==> src/rtl/sram_port_arbiter.sv <==
// Two-port arbiter sharing one single-port synchronous SRAM.
// Data port wins conflicts; fetch is forced through after MAX_WAIT refusals.
module sram_port_arbiter #(
  parameter int ADDR_W   = 8,
  parameter int DATA_W   = 16,
  parameter int MAX_WAIT = 3
) (
  input  logic              clk,
  input  logic              rst,
  input  logic              f_req,
  input  logic [ADDR_W-1:0] f_addr,
  output logic              f_ready,
  output logic              f_rvalid,
  output logic [DATA_W-1:0] f_rdata,
  input  logic              d_req,
  input  logic              d_we,
  input  logic [ADDR_W-1:0] d_addr,
  input  logic [DATA_W-1:0] d_wdata,
  output logic              d_ready,
  output logic              d_rvalid,
  output logic [DATA_W-1:0] d_rdata,
  output logic [ADDR_W-1:0] mem_addr,
  output logic [DATA_W-1:0] mem_din,
  output logic              mem_we,
  output logic              mem_cs,
  input  logic [DATA_W-1:0] mem_dout,
  output logic [15:0]       conflict_cnt
);

  localparam logic [1:0] OWN_NONE = 2'd0;
  localparam logic [1:0] OWN_F    = 2'd1;
  localparam logic [1:0] OWN_D    = 2'd2;
  localparam logic [3:0] WAIT_MAX = 4'(MAX_WAIT);

  logic [3:0]        r_wait_cnt;
  logic [1:0]        r_owner;
  logic [15:0]       r_conflict;
  logic [ADDR_W-1:0] r_mem_addr;
  logic [DATA_W-1:0] r_mem_din;
  logic [DATA_W-1:0] r_f_rdata;
  logic [DATA_W-1:0] r_d_rdata;

  logic              w_force_f;
  logic              w_grant_d;
  logic              w_grant_f;
  logic              w_both;
  logic [ADDR_W-1:0] w_mem_addr;
  logic [DATA_W-1:0] w_mem_din;
  logic [1:0]        w_owner_nxt;

  assign w_both    = f_req & d_req;
  assign w_force_f = (r_wait_cnt == WAIT_MAX);
  // Grants are masked during reset so every output reads 0 immediately.
  assign w_grant_d = ~rst & d_req & ~(f_req & w_force_f);
  assign w_grant_f = ~rst & f_req & ~w_grant_d;

  always_comb begin
    w_mem_addr  = r_mem_addr;
    w_mem_din   = r_mem_din;
    w_owner_nxt = OWN_NONE;
    unique case (1'b1)
      w_grant_d: begin
        w_mem_addr  = d_addr;
        w_mem_din   = d_wdata;
        w_owner_nxt = d_we ? OWN_NONE : OWN_D;
      end
      w_grant_f: begin
        w_mem_addr  = f_addr;
        w_owner_nxt = OWN_F;
      end
      default: ;
    endcase
  end

  assign f_ready      = w_grant_f;
  assign d_ready      = w_grant_d;
  assign mem_cs       = w_grant_f | w_grant_d;
  assign mem_we       = w_grant_d & d_we;
  assign mem_addr     = w_mem_addr;
  assign mem_din      = w_mem_din;
  assign conflict_cnt = r_conflict;

  assign f_rvalid = (r_owner == OWN_F);
  assign d_rvalid = (r_owner == OWN_D);
  // Response data passes straight through; the registers hold it afterwards.
  assign f_rdata  = f_rvalid ? mem_dout : r_f_rdata;
  assign d_rdata  = d_rvalid ? mem_dout : r_d_rdata;

  always_ff @(posedge clk or posedge rst) begin
    if (rst) begin
      r_wait_cnt <= '0;
      r_owner    <= OWN_NONE;
      r_conflict <= '0;
      r_mem_addr <= '0;
      r_mem_din  <= '0;
      r_f_rdata  <= '0;
      r_d_rdata  <= '0;
    end else begin
      r_owner    <= w_owner_nxt;
      r_mem_addr <= w_mem_addr;
      r_mem_din  <= w_mem_din;
      if (f_req && !w_grant_f)
        r_wait_cnt <= w_force_f ? WAIT_MAX : r_wait_cnt + 4'd1;
      else
        r_wait_cnt <= '0;
      if (w_both && r_conflict != 16'hFFFF)
        r_conflict <= r_conflict + 16'd1;
      if (f_rvalid)
        r_f_rdata <= mem_dout;
      if (d_rvalid)
        r_d_rdata <= mem_dout;
    end
  end

endmodule

==> config.mk <==
export PLATFORM = ihp-sg13g2
export DESIGN_NAME = sram_port_arbiter
export DESIGN_NICKNAME = d
export VERILOG_FILES = /design/src/rtl/sram_port_arbiter.sv
export SDC_FILE = /design/constraint.sdc
export NUM_CORES = 1
export LEC_CHECK = 0
export ABC_CLOCK_PERIOD_IN_PS = 2850
export BUFFER_PORTS_ARGS = -buffer_cell sg13g2_buf_2
export CORE_ASPECT_RATIO = 2
export CORE_UTILIZATION = 40
export DETAILED_ROUTE_END_ITERATION = 8
export PLACE_DENSITY = 0.67
export SYNTH_ARGS = -nofsm -noshare
export SYNTH_HDL_FRONTEND = slang
export SYNTH_SLANG_ARGS = --single-unit
==> constraint.sdc <==
create_clock -name clk -period 2.85 [get_ports clk]
set_input_delay 0.4275 -clock clk [delete_from_list [all_inputs] [get_ports clk]]
set_output_delay 0.4275 -clock clk [all_outputs]
set_load 0.005 [all_outputs]
==> ihp-sg13g2_excerpts/config.mk <==
# Excerpt of ihp-sg13g2/config.mk
# The design's config.mk overrides what is set with ?=.
export DONT_USE_CELLS += \
sg13g2_lgcp_1 \
sg13g2_sighold \
sg13g2_slgcp_1 \
sg13g2_dfrbp_2
export IO_PLACER_V ?= Metal2
export IO_PLACER_H ?= Metal3
export MIN_ROUTING_LAYER    ?= Metal2
export MAX_ROUTING_LAYER    ?= Metal5
==> ihp-sg13g2_excerpts/tech.lef <==
# Excerpt of ihp-sg13g2/lef/sg13g2_tech.lef
LAYER Metal2
  TYPE ROUTING ;
  DIRECTION VERTICAL ;
  PITCH 0.48 ;
  WIDTH 0.20 ;
END Metal2
LAYER Metal3
  TYPE ROUTING ;
  DIRECTION HORIZONTAL ;
  PITCH 0.42 ;
  WIDTH 0.20 ;
END Metal3
LAYER Metal4
  TYPE ROUTING ;
  DIRECTION VERTICAL ;
  PITCH 0.48 ;
  WIDTH 0.20 ;
END Metal4
LAYER Metal5
  TYPE ROUTING ;
  DIRECTION HORIZONTAL ;
  PITCH 0.42 ;
  WIDTH 0.20 ;
END Metal5
# Excerpt of ihp-sg13g2/lef/sg13g2_stdcell.lef
SITE CoreSite
  CLASS CORE ;
  SIZE 0.48 BY 3.78 ;
END CoreSite
==> ihp-sg13g2_excerpts/setRC.tcl <==
# Excerpt of ihp-sg13g2/setRC.tcl
# Resistance in kohm and capacitance in pF, per um of wire. Final timing uses extracted values instead.
set_layer_rc -layer Metal2 -resistance 2.53519E-03 -capacitance 1.69121E-04
set_layer_rc -layer Metal3 -resistance 1.54329E-03 -capacitance 1.82832E-04
set_layer_rc -layer Metal4 -resistance 6.31424E-04 -capacitance 1.66454E-04
set_layer_rc -layer Metal5 -resistance 6.84051E-04 -capacitance 8.57431E-05
set_wire_rc -signal -resistance 2.07259E-03 -capacitance 1.73072E-04
set_wire_rc -clock -resistance 2.48603E-03 -capacitance 1.44812E-04
==> ihp-sg13g2_excerpts/cells.lib <==
/* Parts of the Liberty data used for synthesis and timing (excerpt, values as in the source).
   Cells: for some kinds of gate, the type with the most instances after synthesis of run 1. It also
   covers part of the worst setup path after synthesis of run 1. Delay tables are given for some
   arcs of that path, cut to the rows and columns near its slews and loads. Further tables are
   examples, with their first few index points only. Everything else is left out. */
/* ihp-sg13g2/lib/sg13g2_stdcell_typ_1p20V_25C.lib */
library (sg13g2_stdcell_typ_1p20V_25C) {
  delay_model : table_lookup;
  capacitive_load_unit (1,pf);
  leakage_power_unit : "1pW";
  time_unit : "1ns";
  voltage_unit : "1V";
  nom_temperature : 25;
  nom_voltage : 1.2;
  operating_conditions (sg13g2_stdcell_typ_1p20V_25C) {
    process : 1;
    temperature : 25;
    voltage : 1.2;
  }
  power_lut_template (POWER_7x7ds1) {
    variable_1 : input_transition_time;
    variable_2 : total_output_net_capacitance;
  }
  lu_table_template (TIMING_DELAY_7x7ds1) {
    variable_1 : input_net_transition;
    variable_2 : total_output_net_capacitance;
  }
  power_lut_template (passive_POWER_7x1ds1) {
    variable_1 : input_transition_time;
  }
  cell (sg13g2_a21oi_1) {
    area : 9.072;
    cell_leakage_power : 114.477;
    pin (Y) {
      direction : "output";
      function : "!((A1*A2)+B1)";
    }
    pin (A1) {
      direction : "input";
      capacitance : 0.00301392;
      rise_capacitance : 0.00298592;
      fall_capacitance : 0.00304192;
    }
    pin (A2) {
      direction : "input";
      capacitance : 0.00304949;
      rise_capacitance : 0.00309582;
      fall_capacitance : 0.00300316;
    }
    pin (B1) {
      direction : "input";
      capacitance : 0.00287829;
      rise_capacitance : 0.0029488;
      fall_capacitance : 0.00280779;
    }
  }
  cell (sg13g2_buf_1) {
    area : 7.2576;
    pin (X) {
      direction : "output";
      function : "A";
      timing () {
        related_pin : "A";
        timing_sense : positive_unate;
        timing_type : combinational;
        cell_rise (TIMING_DELAY_7x7ds1) {
          index_1 ("0.0186, 0.0966");
          index_2 ("0.18, 0.3");
          values ( \
            "0.551218, 0.884669", \
            "0.585176, 0.91895" \
          );
        }
      }
    }
    pin (A) {
      direction : "input";
      capacitance : 0.00226339;
      rise_capacitance : 0.00229273;
      fall_capacitance : 0.00223405;
    }
  }
  cell (sg13g2_dfrbpq_1) {
    area : 48.9888;
    cell_leakage_power : 510.516;
    pin (Q) {
      direction : "output";
      function : "IQ";
    }
    pin (CLK) {
      direction : "input";
      capacitance : 0.00276968;
      rise_capacitance : 0.00296935;
      fall_capacitance : 0.00253673;
      internal_power () {
        rise_power (passive_POWER_7x1ds1) {
          index_1 ("0.0186, 0.0966, 0.174");
          values ( \
            "0.0110468, 0.0106605, 0.0106869" \
          );
        }
      }
    }
    pin (D) {
      direction : "input";
      capacitance : 0.00141962;
      rise_capacitance : 0.00140953;
      fall_capacitance : 0.00142972;
    }
    pin (RESET_B) {
      direction : "input";
      capacitance : 0.00508666;
      rise_capacitance : 0.00509659;
      fall_capacitance : 0.00507838;
    }
    ff (IQ,IQN) {
      clear : "RESET_B'";
      clocked_on : "CLK";
      next_state : "D";
    }
  }
  cell (sg13g2_inv_1) {
    area : 5.4432;
    pin (Y) {
      direction : "output";
      function : "!(A)";
      timing () {
        related_pin : "A";
        timing_sense : negative_unate;
        timing_type : combinational;
        cell_rise (TIMING_DELAY_7x7ds1) {
          index_1 ("0.0186, 0.0966");
          index_2 ("0.001, 0.0234");
          values ( \
            "0.0205647, 0.0848969", \
            "0.0398334, 0.127379" \
          );
        }
      }
    }
    pin (A) {
      direction : "input";
      capacitance : 0.00286745;
      rise_capacitance : 0.0029192;
      fall_capacitance : 0.00281571;
    }
  }
  cell (sg13g2_mux2_1) {
    area : 18.144;
    cell_leakage_power : 246.339;
    pin (X) {
      direction : "output";
      function : "(!S*A0)+(S*A1)";
      internal_power () {
        related_pin : "S";
        rise_power (POWER_7x7ds1) {
          index_1 ("0.0186, 0.0966, 0.174");
          index_2 ("0.001, 0.0234");
          values ( \
            "0.00907677, 0.00945737", \
            "0.00898543, 0.00934673", \
            "0.00895423, 0.00924473" \
          );
        }
      }
    }
    pin (A0) {
      direction : "input";
      capacitance : 0.00278055;
      rise_capacitance : 0.00282301;
      fall_capacitance : 0.00273808;
    }
    pin (A1) {
      direction : "input";
      capacitance : 0.00288461;
      rise_capacitance : 0.0029269;
      fall_capacitance : 0.00284232;
    }
    pin (S) {
      direction : "input";
      capacitance : 0.00505031;
      rise_capacitance : 0.00509659;
      fall_capacitance : 0.00500403;
    }
  }
  cell (sg13g2_nand3_1) {
    area : 9.072;
    cell_leakage_power : 87.1848;
    pin (Y) {
      direction : "output";
      function : "!(A*B*C)";
      timing () {
        related_pin : "A";
        timing_sense : negative_unate;
        timing_type : combinational;
        cell_rise (TIMING_DELAY_7x7ds1) {
          index_1 ("0.174, 0.3294, 0.6408");
          index_2 ("0.001, 0.0234");
          values ( \
            "0.0610425, 0.166523", \
            "0.0764684, 0.219743", \
            "0.093772, 0.296743" \
          );
        }
      }
    }
    pin (A) {
      direction : "input";
      capacitance : 0.00287977;
      rise_capacitance : 0.00291574;
      fall_capacitance : 0.0028438;
    }
    pin (B) {
      direction : "input";
      capacitance : 0.00300949;
      rise_capacitance : 0.00311491;
      fall_capacitance : 0.00290407;
    }
    pin (C) {
      direction : "input";
      capacitance : 0.00297917;
      rise_capacitance : 0.00310025;
      fall_capacitance : 0.00285809;
    }
  }
  cell (sg13g2_nand4_1) {
    area : 10.8864;
    pin (Y) {
      direction : "output";
      function : "!(A*B*C*D)";
      timing () {
        related_pin : "B";
        timing_sense : negative_unate;
        timing_type : combinational;
        cell_fall (TIMING_DELAY_7x7ds1) {
          index_1 ("0.6408, 1.263, 2.5074");
          index_2 ("0.001, 0.0234, 0.039");
          values ( \
            "0.179651, 0.458491, 0.602686", \
            "0.235331, 0.597597, 0.774187", \
            "0.322433, 0.80121, 1.02814" \
          );
        }
      }
    }
    pin (A) {
      direction : "input";
      capacitance : 0.00287103;
      rise_capacitance : 0.00290247;
      fall_capacitance : 0.00283958;
    }
    pin (B) {
      direction : "input";
      capacitance : 0.00301034;
      rise_capacitance : 0.00310698;
      fall_capacitance : 0.00291369;
    }
    pin (C) {
      direction : "input";
      capacitance : 0.00302907;
      rise_capacitance : 0.00313842;
      fall_capacitance : 0.00291972;
    }
    pin (D) {
      direction : "input";
      capacitance : 0.00299934;
      rise_capacitance : 0.00312127;
      fall_capacitance : 0.00287742;
    }
  }
}
# == Word-level counts from Yosys, hierarchy flattened ==
# Index checks and enable logic that the tools add are counted.
# totals
reg_bits,78
input_bits,53
word_cells,35
output_inout_bits,78
# op_classes
n_addsub,2
muxes,8
reduce_logical,3
bitwise,11
eq_ne,4
# op_table
cell,count
16-bit 2-to-1 mux,3
"16-bit by 1-bit adder with 16-bit output, second input constant",1
"16-bit != test, second input constant",1
8-bit case mux with 2 select lines,1
4-bit 2-to-1 mux,2
1-bit bitwise AND,7
"4-bit by 1-bit adder with 4-bit output, second input constant",1
"4-bit by 2-bit == test with 1-bit output, second input constant",1
2-bit case mux with 2 select lines,1
1-bit NOT,3
"2-bit by 1-bit == test with 1-bit output, second input constant",1
"2-bit == test, second input constant",1
1-bit logical AND,2
2-bit 2-to-1 mux,1
1-bit zero test,1
1-bit OR,1

# == Logic depth before layout (Yosys ltp) ==
# Gate-level depths: netlist of run 1.
# logic_depth
depth_word,9
depth_mapped,7
depth_no_buf,4

# == Worst setup path before layout of run 1 ==
# No wires, ideal clock.
# synth_timing
path_kind,input to output
start,in rst
end,out mem_addr[0]
cell_stages,4
arrival_ns,2.103
required_ns,2.423
setup_slack_ns,0.320
n_path_buf,1
path_cell_list,inv_1 buf_1 nand4_1 nand3_1
# synth_via
elab_chain_cells,6
elab_cells_between_ends,7
classes_between,mux: 1; bitwise: 6
# synth_lines
item,line,text
from (decl),9,"input logic rst,"
1-bit NOT (*),"54, 55",
1-bit bitwise AND (2 in a row),54,assign w_grant_d = ~rst & d_req & ~(f_req & w_force_f);
1-bit NOT,55,assign w_grant_f = ~rst & f_req & ~w_grant_d;
1-bit bitwise AND,55,
8-bit case mux with 2 select lines (*),61,unique case (1'b1)
to (decl),22,"output logic [ADDR_W-1:0] mem_addr,"
# Every way passes the cells marked *; elsewhere a longest branch is shown, timed or not.

# == Worst setup path in the final report of run 1 ==
# layout_timing
start,reg r_wait_cnt[0]
end,out mem_din[14]
# layout_via
elab_chain_cells,5
# layout_lines
item,line,text
from (decl),35,logic [3:0] r_wait_cnt;
from (signal assigned),103,r_wait_cnt <= w_force_f ? WAIT_MAX : r_wait_cnt + 4'd1;
4-bit by 2-bit == test with 1-bit output,52,assign w_force_f = (r_wait_cnt == WAIT_MAX);
1-bit bitwise AND,54,
1-bit NOT,54,
1-bit bitwise AND,54,
16-bit 2-to-1 mux,61,
to (decl),23,"output logic [DATA_W-1:0] mem_din,"
# No other way between the ends.

# == The excerpt's cells in the synthesized netlist of run 1 ==
# synth_cell_usage
lib_cell,count,area_um2
dfrbpq_1,78,3821.1
mux2_1,49,889.1
nand3_1,23,208.7
a21oi_1,13,117.9
nand4_1,11,119.8
buf_1,9,65.3
inv_1,8,43.5
types not in the excerpt (19),65,665.9
all cells,256,5931.3

# == Slew, load and delay along the worst setup path after synthesis of run 1 ==
# No wires, ideal clock.
# synth_launch
path_kind,input to output
input_arrival_ns,0.4275
# synth_arcs
lib_cell,pins,edge_in_out,in_slew_ns,load_pF,arc_delay_ns
inv_1,A to Y,fall to rise,0.0000,0.0083,0.0351
buf_1,A to X,rise to rise,0.0380,0.4250,1.2405
nand4_1,B to Y,rise to fall,1.7244,0.0028,0.3010
nand3_1,A to Y,fall to rise,0.2515,0.0064,0.0988
# synth_path_end
arrival_ns,2.1029
required_ns,2.4225
setup_slack_ns,0.3196

==> results of run 1 <==
[final cells by class]
cell class,instances,area share (%)
Multi-Input combinational cell,159,24.8
Inverter,8,0.547
Sequential cell,78,48.0
Clock buffer,17,9.41
Clock inverter,2,0.137
Timing Repair Buffer,155,17.1
[metal layers]
metal	vias up	wire, µm
Metal1	1295	-
Metal2	1103	7030
Metal3	16	5320
Metal4	0	49
Metal5	-	0
[where the power goes]
| part | internal [W] | switching, W |
|---|---|---|
| registers | 0.00172 | 0.0000657 |
| clock network | 0.000840 | 0.000339 |
| logic | 0.000221 | 0.000180 |
| total | 0.00278 | 0.000585 |
[per-stage QoR]
step | hold WS [ns] | worst slack (ns) | instances | util (%)
global route | 0.255 | 0.892 | 419 | 54.8
floorplan | 0.274 | 0.320 | 256 | -
finish | 0.266 | 1.04 | 419 | 54.8
CTS | 0.257 | 1.00 | 419 | 54.8
detailed placement | 0.287 | 1.04 | 400 | 49.6
global placement | 0.290 | 1.07 | 400 | 49.6
[cell usage after synthesis (4+ instances only)]
master / instances
nand3_1: 23
nand2_1: 18
nor2_1: 4
nor4_1: 4
nand2b_1: 4
buf_1: 9
inv_1: 8
o21ai_1: 4
nand4_1: 11
a21oi_1: 13
xor2_1: 6
nor2b_1: 4
and2_1: 6
dfrbpq_1: 78
mux2_1: 49
[worst max-delay path by stage]
stage	cells past startpoint	endpoint	from	slack, ns
2_1_floorplan	4	mem_addr[0]	rst	0.32
3_3_place_gp	6	mem_din[10]	d_req	1.07
3_5_place_dp	6	mem_din[10]	d_req	1.04
4_1_cts	6	mem_din[14]	r_wait_cnt[0]$_DFF_PP0_	1.00
5_1_grt	6	mem_din[14]	r_wait_cnt[0]$_DFF_PP0_	0.89
6_report	6	mem_din[14]	r_wait_cnt[0]$_DFF_PP0_	1.04
[logic make-up (layout without fill, tap and decap cells)]
logic type             count (synthesis)  after routing  share of synthesized area [%]
AND/OR/NAND/NOR                       82             82                           13.0
flip-flops                            78             78                           64.4
multiplexers                          50             50                           15.3
AO/OA/AOI/OAI                         19             19                           3.03
buffers and inverters                 19            182                           2.23
XOR/XNOR                               8              8                           1.96
[registers in the layout, summed over array words and instances (netlist names)]
| name | cells |
|---|---|
| r_owner | 2 |
| r_d_rdata | 16 |
| r_wait_cnt | 4 |
| r_mem_addr | 8 |
| r_f_rdata | 16 |
| r_mem_din | 16 |
| conflict_cnt | 16 |
==> results.toml, run 1 <==
[run_status]
outcome = "complete, but fails checks"
violations = "fanout limit"

[sta]
maxSlewViolCount = 0
tightest_slew_ns = 0.392
rsz0062_at_grt = "false"
setup_viol_count_final = 0
post-route-min-period_ns = 1.81
max_freq_mhz = 553
drv_fanout = 1
fin_setup_tns_ns = 0
clock_skew_ns = 0.00399
hold_viol = 0
period_share_pct = 63.5
max_slew_margin_pct = 84.4

[yosys]
synthesis.area_um2 = 5930
ys_types = 26
synth_flop_cell = "dfrbpq_1"
yosys.area.top_type_share_pct = 64.4
seq_area_frac_synth_pct = 64.4
syn_avg_cell_area_um2 = 23.2
synth.area.top_cells = "dfrbpq_1 (64%), mux2_1 (15%), nand3_1 (3.5%)"
synth_cells = 256
yosys_warnings = 1
yosysTopAreaCell = "dfrbpq_1"
ys_ff_latch = 78
syn_nets = 309

[floorplan]
rows = 45
initial_core_util_pct = 40.8
fp.dieH_um = 207
tap_cells = 0
fp.dieW_um = 121
io_pins = 131
floorplan.die_area_um2 = 25100
core_region_area_um2 = 14500

[route]
antenna_left = 0
drtIter0Drc = 116
vias = 2414
drc = 0
dr.pass1.iters = 4
wl_per_cell_um = 29.6
wl_um = 12400
via_per_inst = 5.76

[layout]
seq_area_um2 = 3820
final_cell_mix = "buf_2 (130), dfrbpq_1 (78), mux2_1 (49), buf_1 (25), nand3_1 (23)"
layout-drive-gt1-share_pct = 35.8
antenna_cells = 0
area_delta_synth_final_pct = 34.3
final_common_cell = "buf_2"
multi_input_area_um2 = 1980
fin_nets = 472
nFillCells = 782
final_area_um2 = 7960

[pwr]
p_leak_nw = 472
p_per_area_nw_per_um2 = 423
vdd_ir_drop_max_uv = 4920
power_w = 0.00337

[clocking]
htreeDepth = 4
clock-sinks = 78
cts-root-buf = "buf_8"
numCtsBuffers = 17
path_clk_slew_ns = 0.03
cts_tree = "done"
clk_latency_ns = 0.29
clk_path_buf_depth = 2
cts_setup_buffers = 0
ctsResizeCount = 0
postCtsHoldBufs = 0

[placement]
place_area_um2 = 7200
gp_congestion = 0.577
portBuffers = 130
dp_hpwl_um = 10100

[global_routing]
grt-busiest-layer = "Metal2"
grt_use_metal2_pct = 18.5
metal4_usage_pct = 0
metal3_usage_pct = 10.6
grt_usage_pct = 7.09
grt_pass1_vias = 2665
grt_overflow = 0
grt_max_degree = 17
antenna_found_initial = 0
grt_pass1_wl_um = 19000

[worst_setup_path]
worstRegToRegCells = 4
critPathArrivalTime_ns = 1.38
rr_endpoint = "conflict_cnt[14]$_DFFE_PP0P_"
crit_slowest_cell = "dfrbpq_1"
start_kind = "flop"
critPathBufInv = 2
end_kind = "output pin"
critical-path-max-stage-delay_ns = 0.21
reg2reg_from = "conflict_cnt[4]$_DFFE_PP0P_"
crit_top_cell = "and2_1"
r2r_setup_slack_ns = 1.46
path_delay_family = "simple AND/OR/NAND/NOR gates"
cp.required_ns = 2.42
path_cells = "and2_1 -> nand3_1 -> and2_1 -> buf_1 -> mux2_1 -> buf_2"
worstSetupPathType = "reg2out"
crit_fanout = 8

[min_path]
hold_start = "d_we"
hold_end = "r_owner[1]$_DFF_PP0_"
min_path_type = "in2reg"
whs_path_depth = 2

[job]
max_cap_violations = 0
Power figures use the tool's default switching activity.
==> run 2, diff against run 1 <==
--- a/config.mk
+++ b/config.mk
@@ -5,12 +5,12 @@
 export SDC_FILE = /design/constraint.sdc
 export NUM_CORES = 1
 export LEC_CHECK = 0
-export ABC_CLOCK_PERIOD_IN_PS = 2850
+export ABC_CLOCK_PERIOD_IN_PS = 1600
 export BUFFER_PORTS_ARGS = -buffer_cell sg13g2_buf_2
 export CORE_ASPECT_RATIO = 2
 export CORE_UTILIZATION = 40
 export DETAILED_ROUTE_END_ITERATION = 8
-export PLACE_DENSITY = 0.67
+export PLACE_DENSITY = 0.7
 export SYNTH_ARGS = -nofsm -noshare
 export SYNTH_HDL_FRONTEND = slang
 export SYNTH_SLANG_ARGS = --single-unit
==> constraint.sdc (replaced) <==
create_clock -name clk -period 1.6 [get_ports clk]
set_input_delay 0.24 -clock clk [delete_from_list [all_inputs] [get_ports clk]]
set_output_delay 0.24 -clock clk [all_outputs]
set_load 0.005 [all_outputs]
==> run 2 against run 1 <==
Effect of this change: the run still ends with fanout limit unresolved; worst hold slack worse by 0.20 ns; sequential share of layout area down 0.28 points; via count up 0.50%; combinational power up 80%; wire length down 3.6%; sequential cell count unchanged; total power up 78%; die area unchanged; largest power group unchanged; critical path type unchanged.
==> results.toml, run 2 (synthesis gave the netlist of run 1 again) <==
[run_status]
outcome = "complete, but fails checks"
violations = "fanout limit"

[sta]
max_slew_margin_pct = 86.4
drv_fanout = 1
rsz0062_at_grt = "false"
maxSlewViolCount = 0
hold_viol = 0
clock_skew_ns = 0.00536
max_freq_mhz = 667
setup_viol_count_final = 0
period_share_pct = 93.7
post-route-min-period_ns = 1.50
fin_setup_tns_ns = 0
tightest_slew_ns = 0.341

[floorplan]
fp.dieW_um = 121
floorplan.die_area_um2 = 25100
core_region_area_um2 = 14500
fp.dieH_um = 207
rows = 45
tap_cells = 0
io_pins = 131
initial_core_util_pct = 40.8

[worst_setup_path]
crit_slowest_cell = "dfrbpq_1"
critPathBufInv = 2
path_delay_family = "simple AND/OR/NAND/NOR gates"
worstSetupPathType = "reg2out"
path_cells = "and2_1 -> nand3_1 -> and2_2 -> buf_4 -> mux2_1 -> buf_2"
end_kind = "output pin"
reg2reg_from = "conflict_cnt[0]$_DFFE_PP0P_"
r2r_setup_slack_ns = 0.38
crit_path_end = "mem_din[1]"
cp.required_ns = 1.36
startpoint = "r_wait_cnt[0]$_DFF_PP0_"
rr_endpoint = "conflict_cnt[14]$_DFFE_PP0P_"
critPathArrivalTime_ns = 1.26
cp.depth = 6
crit_fanout = 8
worstRegToRegCells = 4
critical-path-max-stage-delay_ns = 0.21
start_kind = "flop"

[layout]
seq_area_um2 = 3820
fin_nets = 476
final_cell_mix = "buf_2 (131), dfrbpq_1 (78), mux2_1 (49), buf_1 (26), nand3_1 (23)"
multi_input_area_um2 = 1980
nFillCells = 761
layout-drive-gt1-share_pct = 36.4
fin_cells = 423
final_common_cell = "buf_2"
antenna_cells = 0
area_delta_synth_final_pct = 35.1

[route]
dr.pass1.iters = 4
vias = 2426
via_per_inst = 5.74
wl_um = 12000
wl_per_cell_um = 28.3
drtIter0Drc = 93
drc = 0
antenna_left = 0

[pwr]
p_leak_nw = 474
p_per_area_nw_per_um2 = 750
vdd_ir_drop_max_uv = 5240

[placement]
dp_hpwl_um = 9730
gp_congestion = 0.567
portBuffers = 130
dpl.cell_count = 404

[global_routing]
grt_pass1_wl_um = 18100
grt_max_degree = 17
grt_usage_pct = 6.74
grt_pass1_vias = 2606
antenna_found_initial = 0
grt_overflow = 0

[clocking]
clk_latency_ns = 0.29
clock-sinks = 78
htreeDepth = 4
cts_setup_buffers = 0
numCtsBuffers = 17
cts-root-buf = "buf_8"
path_clk_slew_ns = 0.03
cts_tree = "done"
clk_path_buf_depth = 2

[min_path]
min_path_type = "in2reg"

[job]
max_cap_violations = 0
run 2: cell types whose count changed in the layout (fill, tap and decap cells not counted):
cell and change:
buf_4 +2, and2_1 -1, and2_2 +1, buf_1 +1, buf_2 +1
run 2: stage by stage:
| stage | hold WS [ns] | cell area [µm²] | worst slack, ns | total power (W) | utilization, % |
|---|---|---|---|---|---|
| floorplan | 0.274 | 5930 | 0.109 | 0.00351 | - |
| global placement | 0.280 | 7230 | 0.230 | 0.00392 | 49.8 |
| detailed placement | 0.286 | 7230 | 0.176 | 0.00394 | 49.8 |
| CTS | 0.0548 | 8000 | 0.0338 | 0.00607 | 55.1 |
| global route | 0.0572 | 8010 | 0.00460 | 0.00622 | 55.1 |
| finish | 0.0673 | 8010 | 0.100 | 0.00601 | 55.1 |
run 2: worst min-delay path by stage:
| stage | from | to | slack [ns] | cells after the start |
|---|---|---|---|---|
| 2_1_floorplan | conflict_cnt[10]$_DFFE_PP0P_ | conflict_cnt[10]$_DFFE_PP0P_ | 0.27 | 1 |
| 3_3_place_gp | conflict_cnt[10]$_DFFE_PP0P_ | conflict_cnt[10]$_DFFE_PP0P_ | 0.28 | 1 |
| 3_5_place_dp | conflict_cnt[10]$_DFFE_PP0P_ | conflict_cnt[10]$_DFFE_PP0P_ | 0.29 | 1 |
| 4_1_cts | d_we | r_owner[1]$_DFF_PP0_ | 0.05 | 2 |
| 5_1_grt | d_we | r_owner[1]$_DFF_PP0_ | 0.06 | 2 |
| 6_report | d_we | r_owner[1]$_DFF_PP0_ | 0.07 | 2 |
run 2: layout make-up:
| cell class | count | area share [%] |
|---|---|---|
| inverter | 8 | 0.544 |
| timing repair buffer | 159 | 17.6 |
| clock buffer | 17 | 9.35 |
| multi-input combinational | 159 | 24.7 |
| sequential | 78 | 47.7 |
| clock inverter | 2 | 0.136 |
run 2: worst reg2reg max path, delay by kind of cell (launching register included):
family	cells	stage delay [ns]
multiplexers	1	0.17
flip-flops	1	0.24
AND/OR/NAND/NOR	3	0.69
run 2: what timing repair did:
| item | 4_1_cts | 5_1_grt |
|---|---|---|
| resized for setup | 3 | 2 |
| hold buffers | 0 | 0 |
| hold endpoints to repair | 0 | 0 |
| setup endpoints to repair | 9 | 11 |
run 2: metal layers:
layer	wire [µm]	vias to the layer above	track usage, %
Metal1	-	1304	-
Metal2	6640	1108	17.6
Metal3	5280	14	10.1
Metal4	31	0	0
Metal5	0	-	0
run 2: report_power, final:
part | internal (W) | switching [W] | total [W]
logic | 0.000401 | 0.000324 | 0.000725
registers | 0.00307 | 0.000118 | 0.00319
clock network | 0.00150 | 0.000604 | 0.00210
total | 0.00497 | 0.00105 | 0.00601
